===== src/rtl/mc10_bus_ctrl.sv =====
// MC-10 CPU bus controller: E-clock cycle decode, RAM req/ack with hold-off
// and timeout, ROM/keyboard/open-bus read mux, and write-only control latches.
module mc10_bus_ctrl #(
  parameter int unsigned DATA_W   = 8,
  parameter int unsigned MEM_AW   = 21,
  parameter int unsigned EXT_RAM  = 1,
  parameter int unsigned NUM_CTRL = 2,
  parameter int unsigned CTRL_RST = 0,
  parameter int unsigned TIMEOUT  = 255
) (
  input  logic                         clk,
  input  logic                         RST,
  input  logic                         e_clk,
  input  logic [15:0]                  cpu_addr,
  input  logic                         cpu_rw,
  input  logic [DATA_W-1:0]            cpu_dout,
  output logic [DATA_W-1:0]            cpu_din,
  output logic                         cpu_hold,
  output logic                         mem_req,
  output logic                         mem_we,
  output logic [MEM_AW-1:0]            mem_addr,
  output logic [DATA_W-1:0]            mem_wdata,
  input  logic [DATA_W-1:0]            mem_rdata,
  input  logic                         mem_ack,
  input  logic [DATA_W-1:0]            rom_data,
  input  logic [DATA_W-1:0]            kbd_data,
  output logic [NUM_CTRL*DATA_W-1:0]   ctrl_q,
  output logic                         bus_err
);

  localparam int unsigned CNT_W = 16;
  localparam int unsigned IDX_W = (NUM_CTRL > 1) ? $clog2(NUM_CTRL) : 1;

  typedef enum logic [1:0] {S_IDLE, S_REQ, S_DONE} state_t;
  typedef enum logic [1:0] {REG_OPEN, REG_ROM, REG_RAM, REG_IO} region_t;

  // Address decode, highest priority first
  function automatic region_t f_decode(input logic [15:0] a);
    if (a[15:14] == 2'b11)
      return REG_ROM;
    else if ((a[15:14] == 2'b01) || ((EXT_RAM != 0) && (a[15:12] == 4'b1000)))
      return REG_RAM;
    else if ((a[15:14] == 2'b10) && (a[13:12] != 2'b00))
      return REG_IO;
    else
      return REG_OPEN;
  endfunction

  state_t                           r_state;
  state_t                           w_state_nxt;
  logic                             r_e_d;
  logic [15:0]                      r_addr;
  logic                             r_rw;
  logic [CNT_W-1:0]                 r_cnt;
  logic [DATA_W-1:0]                r_rd_q;
  logic                             r_bus_err;
  logic [MEM_AW-1:0]                r_mem_addr;
  logic [DATA_W-1:0]                r_mem_wdata;
  logic [NUM_CTRL-1:0][DATA_W-1:0]  r_ctrl;

  logic                             w_start;
  logic                             w_ram_start;
  logic                             w_io_wr;
  region_t                          w_reg_live;
  region_t                          w_reg_q;
  logic [CNT_W-1:0]                 w_cnt_inc;
  logic                             w_tmo;
  logic                             w_rd_load;
  logic                             w_err_set;
  logic [IDX_W-1:0]                 w_idx;

  // A start is accepted only from IDLE; under hold no new E cycle can begin
  assign w_start     = e_clk & ~r_e_d & (r_state == S_IDLE);
  assign w_reg_live  = f_decode(cpu_addr);
  assign w_reg_q     = f_decode(r_addr);
  assign w_ram_start = w_start & (w_reg_live == REG_RAM);
  assign w_io_wr     = w_start & ~cpu_rw & (w_reg_live == REG_IO);
  assign w_cnt_inc   = r_cnt + CNT_W'(1);
  assign w_tmo       = (w_cnt_inc == CNT_W'(TIMEOUT));
  assign w_idx       = (NUM_CTRL > 1) ? cpu_addr[IDX_W-1:0] : '0;

  assign mem_addr  = r_mem_addr;
  assign mem_wdata = r_mem_wdata;
  assign ctrl_q    = r_ctrl;
  assign bus_err   = r_bus_err;

  // FSM state register
  always_ff @(posedge clk or negedge RST) begin
    if (!RST) r_state <= S_IDLE;
    else      r_state <= w_state_nxt;
  end

  // FSM next state; ack wins over a coincident timeout
  always_comb begin
    w_state_nxt = r_state;
    unique case (r_state)
      S_IDLE:  if (w_ram_start)        w_state_nxt = S_REQ;
      S_REQ:   if (mem_ack || w_tmo)   w_state_nxt = S_DONE;
      S_DONE:  if (!e_clk)             w_state_nxt = S_IDLE;
      default:                         w_state_nxt = S_IDLE;
    endcase
  end

  // FSM outputs: request/hold are decoded from the state register
  always_comb begin
    mem_req   = 1'b0;
    cpu_hold  = 1'b0;
    mem_we    = 1'b0;
    w_rd_load = 1'b0;
    w_err_set = 1'b0;
    if (r_state == S_REQ) begin
      mem_req  = 1'b1;
      cpu_hold = 1'b1;
      mem_we   = ~r_rw;
      if (mem_ack)    w_rd_load = r_rw;
      else if (w_tmo) w_err_set = 1'b1;
    end
  end

  // Cycle capture, RAM datapath, timeout counter and sticky error
  always_ff @(posedge clk or negedge RST) begin
    if (!RST) begin
      r_e_d       <= 1'b0;
      r_addr      <= '0;
      r_rw        <= 1'b1;
      r_cnt       <= '0;
      r_rd_q      <= '0;
      r_bus_err   <= 1'b0;
      r_mem_addr  <= '0;
      r_mem_wdata <= '0;
    end else begin
      r_e_d <= e_clk;
      if (w_start) begin
        r_addr <= cpu_addr;
        r_rw   <= cpu_rw;
      end
      if (w_ram_start) begin
        r_mem_addr  <= MEM_AW'({~cpu_addr[14], cpu_addr[13:0]});
        r_mem_wdata <= cpu_dout;
        r_cnt       <= '0;
      end else if (r_state == S_REQ) begin
        r_cnt <= w_cnt_inc;
      end
      if (w_rd_load)      r_rd_q <= mem_rdata;
      else if (w_err_set) r_rd_q <= '1;
      if (w_err_set) r_bus_err <= 1'b1;
    end
  end

  // Write-only control latches, loaded at cycle start
  always_ff @(posedge clk or negedge RST) begin
    if (!RST) begin
      r_ctrl <= {NUM_CTRL{DATA_W'(CTRL_RST)}};
    end else if (w_io_wr) begin
      for (int unsigned i = 0; i < NUM_CTRL; i++) begin
        if (w_idx == IDX_W'(i)) r_ctrl[i] <= cpu_dout;
      end
    end
  end

  // CPU read mux from the captured address
  always_comb begin
    cpu_din = '0;
    unique case (w_reg_q)
      REG_ROM: cpu_din = rom_data;
      REG_IO:  cpu_din = kbd_data;
      REG_RAM: cpu_din = r_rd_q;
      default: cpu_din = DATA_W'(r_addr[7:0]);
    endcase
  end

endmodule


===== config.mk =====
export PLATFORM = asap7
export DESIGN_NAME = mc10_bus_ctrl
export DESIGN_NICKNAME = d
export VERILOG_FILES = /design/src/rtl/mc10_bus_ctrl.sv
export SDC_FILE = /design/constraint.sdc
export NUM_CORES = 1
export LEC_CHECK = 0
export BUFFER_PORTS_ARGS = -buffer_cell BUFx2_ASAP7_75t_R
export CORE_ASPECT_RATIO = 0.7
export CORE_MARGIN = 1
export CORE_UTILIZATION = 55
export CORNER = WC
export CTS_BUF_LIST = BUFx4_ASAP7_75t_R
export DETAILED_ROUTE_END_ITERATION = 12
export MAX_ROUTING_LAYER = M5
export PLACE_DENSITY = 0.82
export SYNTH_ARGS = -nofsm -noshare
export SYNTH_HDL_FRONTEND = slang
export SYNTH_SLANG_ARGS = --single-unit

===== constraint.sdc =====
# times in ps, capacitances in fF
create_clock -name clk -period 1050 [get_ports clk]
set_input_delay 105 -clock clk [delete_from_list [all_inputs] [get_ports clk]]
set_output_delay 105 -clock clk [all_outputs]
set_load 0.5 [all_outputs]

# Yosys cells after proc, flatten, opt, wreduce, memory -nomap -nowiden
# Cells that the tools add are included.
dict set report word_totals {
  reg_bits 84
  latchBits 0
  mem_bits_rw 0
  rom_bits 0
  in_bits 53
  elab_cells 76
  mem_count 0
}
dict set report classes {
  addsub 1
  multipliers 0
  div 0
  order_cmp 0
  eq_ne 19
  shifts 0
  muxes 22
  n_bitwise 10
  n_reduce_logical 13
}
# cell count
set op_table {}
lappend op_table {{$mux W16} 2}
lappend op_table {{$pmux W8 S3} 1}
lappend op_table {{$eq A2 B2 Y1 const B} 9}
lappend op_table {{$mux W2} 9}
lappend op_table {{$add A16 B1 Y16 const B} 1}
lappend op_table {{$eq A16 B8 Y1 const B} 1}
lappend op_table {{$mux W8} 2}
lappend op_table {{$eq A2 B1 Y1 const B} 4}
lappend op_table {{$eq A4 B4 Y1 const B} 2}
lappend op_table {{$reduce_bool A2 Y1} 4}
lappend op_table {{$mux W1} 7}
lappend op_table {{$ne A2 B2 Y1 const B} 3}
lappend op_table {{$pmux W2 S3} 1}
lappend op_table {{$and A1 B1 Y1} 5}
lappend op_table {{$not A1 Y1} 5}
lappend op_table {{$reduce_and A2 Y1} 2}
lappend op_table {{$logic_or A1 B1 Y1} 3}
lappend op_table {{$reduce_and A3 Y1} 1}
lappend op_table {{$logic_and A1 B1 Y1} 2}
lappend op_table {{$logic_not A2 Y1} 1}

# Logic depth before layout (Yosys ltp)
dict set report logic_depth {
  word_depth 9
  mapped_depth 7
}

# Worst setup path after synthesis
# OpenSTA, ideal clock, no wires.
dict set report synth_path {
  path_type {reg2reg}
  from {register r_cnt[0]}
  to {register r_rd_q[0]}
  t_arrival_ps 477.7
  t_required_ps 1015.9
  slack_ps 538.2
  stages_incl_launch_ff 7
  path_cell_list {DFFASRHQNx1 -> OR5x1 -> OR5x1 -> OR3x1 -> AOI22x1 -> AND3x4 -> OA22x2}
}
dict set report synth_between {
  elab_chain_len 6
}
# element line
set synth_rtl {}
lappend synth_rtl {{from (decl)} 54} ;# logic [CNT_W-1:0] r_cnt;
lappend synth_rtl {{from (signal assigned)} 142} ;# r_cnt <= w_cnt_inc;
lappend synth_rtl {{$add A16 B1 Y16} 78} ;# assign w_cnt_inc = r_cnt + CNT_W'(1);
lappend synth_rtl {{$eq A16 B8 Y1} 79} ;# assign w_tmo = (w_cnt_inc == CNT_W'(TIMEOUT));
lappend synth_rtl {{$mux W1} 116} ;# else if (w_tmo) w_err_set = 1'b1;
lappend synth_rtl {{$mux W1} 115} ;# if (mem_ack) w_rd_load = r_rw;
lappend synth_rtl {{$mux W1} 111} ;# if (r_state == S_REQ) begin
lappend synth_rtl {{$reduce_bool A2 Y1 (no line)} --}
lappend synth_rtl {{to (signal assigned)} 144} ;# if (w_rd_load) r_rd_q <= mem_rdata;
lappend synth_rtl {{to (decl)} 55} ;# logic [DATA_W-1:0] r_rd_q;
# No other way between the ends.
# A chain may end at the register's enable or synchronous reset.

# Worst setup path after layout
dict set report layout_path {
  from {register r_state[1]}
  to {register r_cnt[11]}
}
dict set report layout_between {
  elab_chain_len 4
  elab_cells_between_ends 6
}
# element line
set layout_rtl {}
lappend layout_rtl {{from (decl)} 49} ;# state_t r_state;
lappend layout_rtl {{from (signal assigned)} 90} ;# else r_state <= w_state_nxt;
lappend layout_rtl {{$logic_not A2 Y1} 73} ;# assign w_start = e_clk & ~r_e_d & (r_state == S_IDLE);
lappend layout_rtl {{$and A1 B1 Y1} 73}
lappend layout_rtl {{$and A1 B1 Y1} 76} ;# assign w_ram_start = w_start & (w_reg_live == REG_RAM);
lappend layout_rtl {{$mux W16 or $reduce_bool A2 Y1 (tied branches)} --}
# Parallel ways exist; a longest one is shown, timed or not.

==> flow_metrics.env <==
export IMPL_layout_commonest_cell="BUFx2"
export IMPL_placed_cells=639
export IMPL_grt_pass1_wl_um=1910
export IMPL_postSynthAreaPerCell_um2=0.142
export IMPL_cp_required_ps=1138
export IMPL_fmax_mhz=1640
export IMPL_arrival_ps=699
export IMPL_fin_area_um2=71.6
export IMPL_synthTopCellsByArea="DFFASRHQNx1, AO21x1, INVx1"
export IMPL_first_global_vias=4006
export IMPL_vias_per_cell=6.50
export IMPL_wl_m4_um=159
export IMPL_synth_top_area_cell="DFFASRHQNx1"
export IMPL_crit_start="r_state[1]"
export IMPL_place_detailed_hpwl_um=914
export IMPL_yosys_register_bits=80
export IMPL_reg2reg_to="r_cnt[11]"
export IMPL_final_cell_mix="BUFx2, DFFASRHQNx1, TIEHIx1"
export IMPL_leakage_nw=640
export IMPL_path_class="reg -> reg"
export IMPL_seq_power_share=0.456
export IMPL_die_x_um=14.4
export IMPL_finalNetCount=641
export IMPL_p_switching_uw=64.3
export IMPL_gp_congestion=0.588
export IMPL_internal_power_uw=136
export IMPL_wirelength_um=1190
export IMPL_syn_inst=415
export IMPL_diodes=0
export IMPL_finalCritPeriodShare=0.582
export IMPL_ant_nets=0
export IMPL_cts_tree="built"
export IMPL_timing_final_crit_period_ps=612
export IMPL_yosysWarnings=1
export IMPL_syn_to_final_growth_pct=21.4
export IMPL_avgRoutedWirePerCell_um=1.82
export IMPL_cts_num_sinks=80
export IMPL_clk_path_buf_depth=2
export IMPL_hold_class="in -> reg"
export IMPL_rsz0062_at_grt="no"
export IMPL_clkLatencyLatePin_ps=94
export IMPL_crit_fanout=33
export IMPL_cts_resized=0
export IMPL_rows=31
export IMPL_ir_drop_mv=0.719
export IMPL_post_cts_setup_buffer_count=0
export IMPL_core_um2=103
export IMPL_switching_share=0.319
export IMPL_r2r_cells=8
export IMPL_max_slew_margin=0.173
export IMPL_combinationalPowerShare=0.348
export IMPL_drv_cap=0
export IMPL_final_cells=654
export IMPL_clock_power_share=0.197
export IMPL_path_cells="AND4x1 -> BUFx2 -> INVx1 -> AO21x1 -> BUFx2 -> AND2x2 -> AO21x1 -> OA21x2"
export IMPL_cts_hold_buf=0
export IMPL_vias=4253
export IMPL_reg2reg_setup_slack_ps=438
export IMPL_grt_max_degree=49
export IMPL_cp_depth=8
export IMPL_slew_viol_final=0
export IMPL_drive_above_1_share=0.313
export IMPL_placed_cell_area_um2=70.1
export IMPL_synth_seq_area_share=0.514
export IMPL_drt_first_pass_iters=3
export IMPL_grt_util_all_layers=0.127
export IMPL_slowest_stage="DFFASRHQNx1"
export IMPL_synth_top_cell_area_share=0.514
export IMPL_regToRegStartpoint="r_state[1]"
export IMPL_fillers=547
export IMPL_io_buffers=103
export IMPL_drt_m2_wl_um=430
export IMPL_start_util=0.572
export IMPL_clk_pin_slew_ps=37
export IMPL_cellPowerDensity_nw_per_um2=2810
export IMPL_slowest_delay_ps=116
export IMPL_finalHoldViolations=0
export IMPL_path_delay_family="buffers and inverters"
export IMPL_synth_cell_types=30
export IMPL_worstSetupEndpoint="r_cnt[11]"
export IMPL_die_h_um=10.7
export IMPL_grt_overflow=0
export IMPL_htreeDepth=3
export IMPL_path_buf_inv=3
export IMPL_clock_skew_ps=6.60
export IMPL_cts_buffers=9
export IMPL_cp_end_kind="flip-flop"
export IMPL_die_area_um2=153
export IMPL_dr_max_layer_used="M5"
export IMPL_drtIter0Drc=176
export IMPL_worstMarginPinSlew_ps=264
export IMPL_syn_area_um2=59.0
export IMPL_status="finished clean"
export IMPL_fin_setup_tns_ps=0
export IMPL_num_io_pins=110
export IMPL_wl_m3_um=528
export IMPL_setup_viol=0
export IMPL_clk_root_buffer_cell="BUFx4"
export IMPL_cp_start_kind="flip-flop"
export IMPL_drcViolationCount=0
[worst reg2reg max path, stage by stage (launching register included)]
cell and delay, ps:
DFFASRHQNx1 116, AND4x1 60, BUFx2 90, INVx1 65, AO21x1 48, BUFx2 82, AND2x2 70, AO21x1 37
OA21x2 37
[layout make-up]
cell class	instances	area (µm²)	area share
Clock buffer	10	1.02	0.0143
Inverter	65	2.84	0.0397
Clock inverter	5	0.408	0.00570
Timing Repair Buffer	106	7.74	0.108
Tap cell	62	1.81	0.0253
Sequential cell	80	30.3	0.424
Tie cell	86	3.76	0.0526
Multi-Input combinational cell	240	23.7	0.331
[flip-flops by register name (all words and copies together), names as in the netlist]
signal and count:
mem_wdata 8, mem_addr 15, r_rd_q 8, r_addr 12, r_e_d 1, r_rw 1, ctrl_q 16, r_state 2
bus_err 1, r_cnt 16
[logic make-up after synthesis]
kind of cell | count (synthesis) | share of synthesized area
buffers and inverters | 93 | 0.0831
AOI/OAI and AO/OA | 115 | 0.206
DFF | 80 | 0.514
other | 2 | 0.00148
and+or+nand+nor | 122 | 0.187
xor gates and xnor gates | 3 | 0.00816
[synthesized netlist by cell type, drive strengths merged]
library cell / count
OR5: 3
XOR2: 1
OR2: 7
AOI211: 1
OA22: 8
DFFASRHQN: 80
AND3: 9
INV: 65
AND4: 2
OA21: 11
AOI221: 1
AOI21: 6
AO32: 3
OAI21: 12
AO221: 5
NAND2: 19
AOI22: 1
XNOR2: 2
NOR2: 32
OR4: 9
AO21: 63
TIELO: 1
OA211: 1
AO222: 3
TIEHI: 1
BUF: 28
OR3: 11
AND2: 30
[stage by stage]
stage               hold WS [ps]   util  setup WS [ps]  power (mW)
floorplan                   62.2      -            538       0.140
global placement             103  0.681            445       0.162
detailed placement           105  0.681            430       0.163
CTS                         10.1  0.695            440       0.202
global route                6.43  0.695            413       0.209
finish                      12.2  0.695            438       0.201
[power by group through the flow]
stage               registers (mW)  clock network [mW]  logic [mW]
finish                      0.0917              0.0396      0.0700
global route                0.0927              0.0417      0.0742
CTS                         0.0916              0.0398      0.0704
detailed placement          0.0932                   0      0.0701
global placement            0.0929                   0      0.0692
floorplan                   0.0912                   0      0.0491
[how the worst min path moves through the flow]
| stage | to | cells past startpoint | slack, ps | start |
|---|---|---|---|---|
| floorplan | r_rw | 0 | 62 | RST |
| global placement | r_cnt[9] | 1 | 103 | r_cnt[9] |
| detailed placement | r_addr[6] | 2 | 105 | r_addr[6] |
| CTS | r_e_d | 1 | 10 | e_clk |
| global route | r_e_d | 1 | 6 | e_clk |
| finish | r_e_d | 1 | 12 | e_clk |
[per-layer routing]
layer | global-route usage | vias to the layer above
M7 | - | -
M6 | - | 0
M5 | 0.0373 | 0
M4 | 0.0470 | 78
M3 | 0.177 | 320
M2 | 0.222 | 2239
M1 | - | 1616
Note: power is estimated with default switching activity, not from simulation.
